--- src/rtl/internet_mux_arbiter.sv ---
// internet_mux_arbiter
// Four-source round-robin arbiter and multiplexer for the shared 4-bit link.
// A granted source owns the link for a burst. Every release passes through
// one IDLE cycle before the next grant.
//
// Ports
//   clk, rst_n                      clock, asynchronous active-low reset
//   LibReq/FDReq/SchoolReq/RibsReq  level-sensitive link requests
//   LibData/FDData/SchoolData/RibsData  4-bit source payloads
//   Ready                           downstream accepts a beat this cycle
//   muxOutput                       link payload, zero unless Enable
//   Sel                             granted source (00 Lib .. 11 Ribs), held in IDLE
//   Enable                          link carries valid data
//   Grant                           one-hot grant (bit0 Lib .. bit3 Ribs)
//
// Build option
//   MUX_HOLD_LIMIT_EN  when defined, a grant also ends on its HOLD_MAX-th beat.
//
// State | meaning
// IDLE  | link idle, arbitrate among requests
// GRANT | Sel owns the link, count beats, wait for release
module internet_mux_arbiter #(
  parameter int unsigned HOLD_MAX = 4
) (
  input  logic       clk,
  input  logic       rst_n,
  input  logic       LibReq,
  input  logic       FDReq,
  input  logic       SchoolReq,
  input  logic       RibsReq,
  input  logic [3:0] LibData,
  input  logic [3:0] FDData,
  input  logic [3:0] SchoolData,
  input  logic [3:0] RibsData,
  input  logic       Ready,
  output logic [3:0] muxOutput,
  output logic [1:0] Sel,
  output logic       Enable,
  output logic [3:0] Grant
);

  typedef enum logic {
    IDLE  = 1'b0,
    GRANT = 1'b1
  } state_t;

`ifdef MUX_HOLD_LIMIT_EN
  localparam bit LimitEn = 1'b1;
`else
  // Without the limit the beat counter has no reader and folds away.
  localparam bit LimitEn = 1'b0;
`endif

  // Count value that the limiting beat starts from.
  localparam logic [3:0] HoldLast = 4'(HOLD_MAX - 1);

  state_t     state_q, state_d;
  logic [1:0] sel_q, sel_d;
  logic [1:0] last_q, last_d;
  logic [3:0] cnt_q, cnt_d;
  logic [3:0] req;
  logic [1:0] cand;
  logic       found;
  logic       beat;

  assign req = {RibsReq, SchoolReq, FDReq, LibReq};

  always_ff @(posedge clk or negedge rst_n) begin
    if (!rst_n) begin
      state_q <= IDLE;
      sel_q   <= 2'b00;
      last_q  <= 2'b11;
      cnt_q   <= 4'd0;
    end else begin
      state_q <= state_d;
      sel_q   <= sel_d;
      last_q  <= last_d;
      cnt_q   <= cnt_d;
    end
  end

  always_comb begin
    state_d = state_q;
    sel_d   = sel_q;
    last_d  = last_q;
    cnt_d   = cnt_q;
    cand    = 2'b00;
    found   = 1'b0;
    beat    = 1'b0;
    case (state_q)
      IDLE: begin
        // Search starts just past the previous owner, so it is served last.
        for (int i = 1; i <= 4; i++) begin
          cand = last_q + 2'(i);
          if (!found && req[cand]) begin
            found = 1'b1;
            sel_d = cand;
          end
        end
        if (found) begin
          state_d = GRANT;
          cnt_d   = 4'd0;
        end
      end
      GRANT: begin
        beat = Ready;
        if (beat && (cnt_q != 4'hF)) begin
          cnt_d = cnt_q + 4'd1;
        end
        if (!req[sel_q] || (LimitEn && beat && (cnt_q == HoldLast))) begin
          state_d = IDLE;
          last_d  = sel_q;
        end
      end
      default: begin
        state_d = IDLE;
      end
    endcase
  end

  assign Enable = (state_q == GRANT);
  assign Sel    = sel_q;
  assign Grant  = Enable ? (4'b0001 << sel_q) : 4'b0000;

  always_comb begin
    muxOutput = 4'b0000;
    if (Enable) begin
      case (sel_q)
        2'b00:   muxOutput = LibData;
        2'b01:   muxOutput = FDData;
        2'b10:   muxOutput = SchoolData;
        default: muxOutput = RibsData;
      endcase
    end
  end

endmodule

--- config.mk ---
export PLATFORM = asap7
export DESIGN_NAME = internet_mux_arbiter
export DESIGN_NICKNAME = d
export VERILOG_FILES = /design/src/rtl/internet_mux_arbiter.sv
export SDC_FILE = /design/constraint.sdc
export NUM_CORES = 1
export LEC_CHECK = 0
export ABC_AREA = 0
export BUFFER_PORTS_ARGS = -buffer_cell BUFx4_ASAP7_75t_R
export CAP_MARGIN = 20
export CORE_ASPECT_RATIO = 0.8
export CORE_UTILIZATION = 42
export CORNER = TC
export CTS_CLUSTER_SIZE = 20
export DETAILED_ROUTE_END_ITERATION = 7
export GPL_TIMING_DRIVEN = 0
export PLACE_DENSITY = 0.79
export SKIP_CTS_REPAIR_TIMING = 1
export SLEW_MARGIN = 20
export SYNTH_ARGS = -nofsm -noshare
export SYNTH_HDL_FRONTEND = slang
export SYNTH_SLANG_ARGS = --single-unit
--- constraint.sdc ---
# times in ps, capacitances in fF
create_clock -name clk -period 230 [get_ports clk]
set_input_delay 11.5 -clock clk [delete_from_list [all_inputs] [get_ports clk]]
set_output_delay 11.5 -clock clk [all_outputs]
set_load 5 [all_outputs]
==> results of run 1 <==
worst max-delay path: cells and delay by family, from the launching register on:
family / cells / cell delay [ps]
compound gates: 2 / 58
buf+inv: 3 / 71
flops: 1 / 55
simple gates: 2 / 39
Yosys cell counts:
cell type	count
AND2x2	10
AND2x4	1
AND3x1	5
AND4x1	2
AO21x1	11
AO221x1	2
AO22x1	1
AO32x1	1
AOI211x1	1
AOI21x1	1
BUFx2	3
BUFx6f	1
DFFASRHQNx1	5
INVx1	9
NAND2x1	2
NOR2x1	5
OA211x2	6
OA21x2	3
OA22x2	1
OAI21x1	2
OR2x2	5
OR3x1	3
OR4x1	2
TIEHIx1	1
XOR2x2	1
state kept, by name, indices dropped and copies added (netlist names):
| register | count |
|---|---|
| Enable | 1 |
| Sel | 2 |
| last_q | 2 |
kinds of logic after synthesis:
family	Yosys count
DFF	5
xor gates and xnor gates	1
other	1
AOI/OAI and AO/OA	29
buffers and inverters	13
and+or+nand+nor	35
metrics by stage:
step	cells	utilization	total power, mW	area, um2	TNS [ps]
final	166	0.732	0.494	15.4	-170
after global routing	166	0.732	0.510	15.4	-214
after CTS	154	0.661	0.429	13.9	-291
after detailed placement	150	0.647	0.400	13.6	-55.4
after global placement	150	0.647	0.399	13.6	-60.8
after floorplan	88	-	0.315	9.45	0
worst paths after layout:
check                           startpoint           end  slack (ps)  cells past startpoint
max in group asynchronous            rst_n     last_q[1]         198                      3
min in group clk                     FDReq     last_q[0]          21                      3
worst max-delay path                Sel[0]  muxOutput[2]         -44                      7
worst min register to register      Sel[0]        Sel[0]         100                      3
worst max register to register   last_q[0]        Sel[0]           6                      6
worst min-delay path                 rst_n        Enable           6                      3
area by class of cell:
type | instances | area (um2)
Clock buffer | 4 | 0.292
Fill cell | 116 | 5.63
Timing Repair Buffer | 44 | 4.53
Sequential cell | 5 | 1.90
Multi-Input combinational cell | 65 | 6.59
Inverter | 9 | 0.437
Tap cell | 30 | 0.875
Buffer | 4 | 0.525
Tie cell | 5 | 0.219
power by group through the flow:
stage / clock (mW) / combinational, mW / sequential, mW
floorplan: 0 / 0.253 / 0.0625
global placement: 0 / 0.333 / 0.0656
detailed placement: 0 / 0.335 / 0.0652
CTS: 0.0285 / 0.335 / 0.0650
global route: 0.0298 / 0.420 / 0.0605
finish: 0.0289 / 0.406 / 0.0593
layer usage:
metal  share of wire  global-route usage  wire length (um)  up-vias
M7                 0                   0                 0        -
M4              0.12              0.0411                29       26
M2              0.35               0.147                84      516
M6                 0                   0                 0        0
M3              0.46               0.114               109       67
M5             0.063              0.0152                15        0
M1                 -                   -                 -      396
==> results.py, run 1 <==
metrics = {
    "timing": {
        "timing.hold.ws_ps": 5.67,
        "setup_viol": 5,
        "fmax_mhz": 3660,
        "relSlewSlack": 0.789,
        "hold_viol": 0,
        "grt_setup_unrepaired": "yes",
        "skew_ps": 1.73,
        "period_needed_ps": 274,
        "worstMarginPinSlew_ps": 67.6,
        "fin_crit_sh": 1.19,
        "setup_ws_ps": -43.5,
        "drv_slew": 0,
    },
    "setup_path": {
        "crit_chain": "BUFx3, BUFx6f, AND2x4, AO21x1, OR2x2, OA211x2, BUFx6f",
        "cp-start-kind": "register",
        "crit_required_ps": 219,
        "cp.arrival_ps": 262,
        "end_kind": "primary output",
        "cp_max_fo": 7,
        "crit_path_top_delay_cell": "DFFASRHQNx1",
        "path_common_cell": "BUFx6f",
        "slowest_delay_ps": 55,
        "crit_type": "register to primary output",
    },
    "synth": {
        "synth.area.top_cells": "DFFASRHQNx1, AO21x1, AND2x2, OA211x2, AND3x1",
        "synth.largest_area_cell": "DFFASRHQNx1",
        "synth_top_area_frac": 0.206,
        "synthAdderAreaFrac": 0,
        "synth_area_per_cell_um2": 0.110,
        "syn_area_um2": 9.22,
        "synth_compound_area_frac": 0.345,
        "syn_inst": 84,
        "synth_xor_area_frac": 0.0174,
        "yosys.cell_types.count": 25,
        "ys_seq_elements": 5,
        "synth_comb_area_leader": "compound AO/OA/AOI/OAI gates",
        "synth-simple-area-share": 0.345,
        "ys_warn_count": 1,
        "seq_area_frac_synth": 0.206,
    },
    "die": {
        "dieArea_um2": 44.8,
        "io_pins": 34,
        "die_h_um": 6.19,
        "die_w_um": 7.24,
        "core-area_um2": 21.0,
        "start_util": 0.439,
        "fp-row-count": 15,
    },
    "global_routing": {
        "overflow": 0,
        "grt.total_usage": 0.0644,
        "grt_pass1_vias": 869,
        "grt_max_degree": 11,
        "grt_first_pass_wirelength_um": 363,
    },
    "cts": {
        "htreeDepth": 1,
        "numCtsBuffers": 3,
        "clockBufferDepth": 2,
        "cts_tree": "done",
        "cts-root-buf": "BUFx2",
        "clk_pin_slew_ps": 13,
        "cts.sinks": 5,
        "clk_latency_ps": 36,
    },
    "power": {
        "leakage_nw": 13.7,
        "switching_share": 0.425,
        "peakVddDrop_uv": 15400,
        "pwr-share-comb": 0.822,
        "p_int_uw": 284,
        "seqPwrFrac": 0.120,
        "power.switching_uw": 210,
        "clockPowerShare": 0.059,
        "power_density_nw_per_um2": 32200,
    },
    "final_layout": {
        "final_layout_size_suffix_gt1_frac": 0.610,
        "syn2layout_area_growth_pct": 66.8,
        "layout_common_cells": "BUFx4, BUFx3, AO21x1",
        "final_nets": 160,
        "n_antenna_cell": 0,
        "final_common_cell": "BUFx4",
    },
    "worst_hold_path": {
        "hp-class": "primary input to async pin",
    },
    "routing": {
        "wl_um": 238,
        "firstDrtPassIters": 2,
        "routed_via_density": 6.05,
        "wl_per_cell_um": 1.43,
        "drtIter0Drc": 36,
        "drtAntennaViolNets": 0,
        "drc_errors": 0,
        "num_vias": 1005,
    },
    "placed_design": {
        "post-place-ws_ps": -30.2,
        "dpl.hpwl_um": 182,
        "gp_congestion": 0.458,
        "port_buffers": 32,
    },
    "outcome": {
        "outcome": "complete, but fails checks",
        "violations": "negative setup slack",
    },
    "flow_run": {
        "drv_cap": 0,
    },
}
(Power assumes the default switching activity.)
==> run 2, diff against run 1 <==
- PLACE_DENSITY: 0.79 -> not set
- PLACE_DENSITY_LB_ADDON: not set -> 0.08
==> results.py, run 2 (synthesized netlist as in run 1, its figures left out) <==
metrics = {
    "outcome": {
        "outcome": "complete, but fails checks",
        "violations": "negative setup slack",
    },
    "global_routing": {
        "m3_usage": 0.111,
        "use_m2": 0.140,
        "grt.total_usage": 0.0628,
        "top_usage_layer": "M2",
        "grt_pass1_vias": 896,
        "grt_max_degree": 11,
        "gr-usage-m4": 0.0172,
        "overflow": 0,
        "grt_first_pass_wirelength_um": 352,
    },
    "timing": {
        "setup_ws_ps": -56.3,
        "worstMarginPinSlew_ps": 64.2,
        "grt_setup_unrepaired": "yes",
        "hold_viol": 0,
        "setup_tns_ps": -253,
        "period_needed_ps": 286,
        "setup_viol": 7,
        "fin_crit_sh": 1.24,
        "fmax_mhz": 3490,
        "timing.hold.ws_ps": 4.99,
        "drv_slew": 0,
        "relSlewSlack": 0.799,
        "skew_ps": 1.86,
    },
    "final_layout": {
        "stdcell_area_um2": 15.9,
        "multi_input_area_um2": 6.71,
        "syn2layout_area_growth_pct": 72.5,
        "regArea_um2": 1.90,
        "layout_common_cells": "BUFx4, BUFx3, AO21x1",
        "final_nets": 164,
        "n_antenna_cell": 0,
        "final_layout_size_suffix_gt1_frac": 0.621,
        "final_common_cell": "BUFx4",
        "nFillCells": 127,
    },
    "flow_run": {
        "drv_cap": 0,
    },
    "routing": {
        "firstDrtPassIters": 2,
        "drtAntennaViolNets": 0,
        "drtIter0Drc": 12,
        "wl_per_cell_um": 1.38,
        "drc_errors": 0,
        "routed_via_density": 5.87,
        "num_vias": 998,
        "wl_um": 234,
    },
    "cts": {
        "clk_pin_slew_ps": 13,
        "numCtsBuffers": 3,
        "clockBufferDepth": 2,
        "cts-root-buf": "BUFx2",
        "clk_latency_ps": 36,
        "htreeDepth": 1,
        "cts.sinks": 5,
        "cts_tree": "done",
    },
    "placed_design": {
        "post-place-ws_ps": -29.8,
        "port_buffers": 32,
        "dpl.hpwl_um": 181,
        "gp_congestion": 0.463,
        "postPlaceCellArea_um2": 13.6,
    },
    "setup_path": {
        "crit_type": "register to primary output",
        "end_kind": "primary output",
        "cp.arrival_ps": 275,
        "crit_required_ps": 219,
        "cp-start-kind": "register",
        "cp_max_fo": 8,
    },
    "die": {
        "dieArea_um2": 44.8,
        "io_pins": 34,
        "start_util": 0.439,
        "die_w_um": 7.24,
        "fp-row-count": 15,
        "die_h_um": 6.19,
        "core-area_um2": 21.0,
    },
    "power": {
        "peakVddDrop_uv": 15300,
        "finalPower_uw": 515,
        "leakage_nw": 14.4,
        "power_density_nw_per_um2": 32400,
    },
    "worst_hold_path": {
        "hp-class": "primary input to async pin",
    },
}
[run 2: changes by cell type in the layout (fill, tap and decap cells not counted)]
cell    before  now
BUFx6f       8    9
BUFx3       11   14
AND2x4       2    4
AND2x2       9    7
INVx3        0    1
BUFx4       25   26
INVx2        3    2
BUFx4f       2    1
[run 2: cell type report]
cell class                      instances  area share
Inverter                                9      0.0284
Tap cell                               30      0.0550
Clock buffer                            4      0.0183
Timing Repair Buffer                   48       0.306
Buffer                                  4      0.0367
Multi-Input combinational cell         65       0.422
Sequential cell                         5       0.119
Tie cell                                5      0.0138
[run 2: metal layers]
layer | vias to the layer above | wire [um]
M6 | 0 | 0
M4 | 25 | 20
M7 | - | 0
M5 | 0 | 19
M1 | 404 | -
M2 | 499 | 87
M3 | 70 | 107
[run 2: critical path: stages (launching register included)]
cell	delay (ps)
DFFASRHQNx1	81
BUFx6f	33
AND2x4	19
AO21x1	21
OR2x2	22
OA211x2	37
BUFx6f	21
[run 2: worst paths after layout]
path,startpoint,endpoint,slack (ps),cells after the start
min in group clk,FDReq,last_q[0],22,3
hold / removal,rst_n,Sel[1],5,3
max in group asynchronous,rst_n,last_q[0],198,3
hold reg to reg,last_q[1],last_q[1],101,2
setup reg to reg,Sel[0],last_q[1],-19,7
setup / recovery,Sel[0],muxOutput[2],-56,6
[run 2: stage by stage]
step	instances	util
global placement	150	0.647
finish	170	0.757
detailed placement	150	0.647
global route	170	0.757
floorplan	88	-
CTS	154	0.661
[run 2: where the power goes]
part	internal [mW]	switching, mW
combinational	0.238	0.184
sequential	0.0459	0.0185
clock	0.0174	0.0111
total	0.301	0.214
==> run 3, diff against run 2 <==
- CORE_UTILIZATION: 42 -> 30
- CTS_BUF_LIST: not set -> BUFx4_ASAP7_75t_R
==> results.py, run 3 (synthesized netlist as in run 1, its figures left out) <==
metrics = {
    "die": {
        "start_util": 0.308,
        "io_pins": 34,
        "fp-row-count": 18,
        "dieArea_um2": 57.0,
        "core-area_um2": 29.9,
        "die_w_um": 8.20,
        "die_h_um": 6.96,
    },
    "power": {
        "power.switching_uw": 212,
        "peakVddDrop_uv": 6610,
        "p_int_uw": 309,
        "clockPowerShare": 0.080,
        "switching_share": 0.407,
        "leakage_nw": 14.6,
        "seqPwrFrac": 0.116,
        "pwr-share-comb": 0.804,
        "power_density_nw_per_um2": 32500,
    },
    "timing": {
        "setup_tns_ps": -191,
        "hold_viol": 0,
        "setup_ws_ps": -54.8,
        "fmax_mhz": 3510,
        "period_needed_ps": 285,
        "drv_slew": 0,
        "skew_ps": 0.832,
        "setup_viol": 6,
        "relSlewSlack": 0.836,
        "worstMarginPinSlew_ps": 52.6,
        "grt_setup_unrepaired": "yes",
        "fin_crit_sh": 1.24,
    },
    "routing": {
        "drc_errors": 0,
        "drtAntennaViolNets": 0,
        "wl_um": 243,
        "drtIter0Drc": 38,
        "firstDrtPassIters": 2,
        "routed_via_density": 5.57,
        "wl_per_cell_um": 1.41,
        "num_vias": 958,
    },
    "setup_path": {
        "cp-start-kind": "register",
        "ff2ff_path_depth": 6,
        "worstReg2RegEnd": "Sel[0]",
        "end_kind": "primary output",
        "crit_required_ps": 219,
        "timing.rr.start": "last_q[0]",
        "cp_max_fo": 7,
        "cp.arrival_ps": 273,
        "crit_type": "register to primary output",
        "r2r_slack_ps": 3,
    },
    "final_layout": {
        "final_core_utilization": 0.536,
        "n_antenna_cell": 0,
        "nFillCells": 183,
        "final_nets": 160,
        "syn2layout_area_growth_pct": 73.9,
        "final_layout_size_suffix_gt1_frac": 0.610,
        "stdcell_area_um2": 16.0,
        "final_common_cell": "BUFx4",
        "layout_common_cells": "BUFx4, BUFx6f, AO21x1",
    },
    "cts": {
        "clk_latency_ps": 45,
        "htreeDepth": 1,
        "numCtsBuffers": 3,
        "cts_tree": "done",
        "cts.sinks": 5,
        "clockBufferDepth": 2,
        "cts-root-buf": "BUFx4",
        "clk_pin_slew_ps": 11,
    },
    "global_routing": {
        "grt_first_pass_wirelength_um": 388,
        "grt.total_usage": 0.0526,
        "overflow": 0,
        "grt_pass1_vias": 962,
        "grt_max_degree": 11,
    },
    "placed_design": {
        "gp_congestion": 0.460,
        "dpl.hpwl_um": 187,
        "post-place-ws_ps": -31.9,
        "postPlaceCellArea_um2": 13.8,
        "port_buffers": 32,
    },
    "worst_hold_path": {
        "min_from": "FDReq",
        "whs_endpoint": "last_q[0]",
        "worstHoldPathCells": 3,
        "hp-class": "primary input to register",
    },
    "flow_run": {
        "drv_cap": 0,
    },
    "outcome": {
        "violations": "negative setup slack",
        "outcome": "complete, but fails checks",
    },
}
run 3: layer usage:
| layer | GRT usage | routed length (um) |
|---|---|---|
| M2 | 0.123 | 93 |
| M5 | 0.0357 | 19 |
| M4 | 0.0182 | 20 |
| M7 | 0 | 0 |
| M6 | 0 | 0 |
| M3 | 0.0855 | 109 |
run 3: how the worst max path moves through the flow:
| stage | start | end | slack, ps | cells past startpoint |
|---|---|---|---|---|
| detailed placement | Sel[0] | muxOutput[2] | -32 | 6 |
| global route | Sel[0] | muxOutput[2] | -60 | 7 |
| finish | Sel[0] | muxOutput[2] | -55 | 7 |
| CTS | Sel[0] | muxOutput[2] | -83 | 6 |
| floorplan | Sel[0] | muxOutput[2] | 0.2 | 5 |
| global placement | Sel[0] | muxOutput[2] | -34 | 6 |
run 3: final cells by class:
class                   count  area, um2  area share
repair buffers             44       4.62       0.288
well taps                  36       1.05      0.0655
plain buffers               4      0.700      0.0437
multi-input cells          65       6.65       0.415
tie cells                   5      0.219      0.0136
clock buffers               4      0.408      0.0255
flip-flops and latches      5       1.90       0.118
inverters                   9      0.481      0.0300
run 3: metrics by stage:
| step | total power [mW] | hold WS [ps] | instances |
|---|---|---|---|
| floorplan | 0.315 | -15.2 | 88 |
| global placement | 0.403 | 11.1 | 156 |
| detailed placement | 0.402 | 11.2 | 156 |
| CTS | 0.444 | -37.5 | 160 |
| global route | 0.541 | 12.9 | 172 |
| finish | 0.521 | 12.4 | 172 |
run 3: worst max-delay path: stages (launching register included):
cell and delay (ps):
DFFASRHQNx1 61, BUFx6f 26, BUFx12f 20, AND2x4 17
AO21x1 20, OR2x2 21, OA211x2 38, BUFx6f 21
run 3: power groups by stage:
stage	Clock (mW)	Sequential, mW	Combinational [mW]
final	0.0417	0.0603	0.419
after global placement	0	0.0662	0.337
after detailed placement	0	0.0653	0.337
after floorplan	0	0.0625	0.253
after CTS	0.0421	0.0657	0.337
after global routing	0.0436	0.0614	0.436
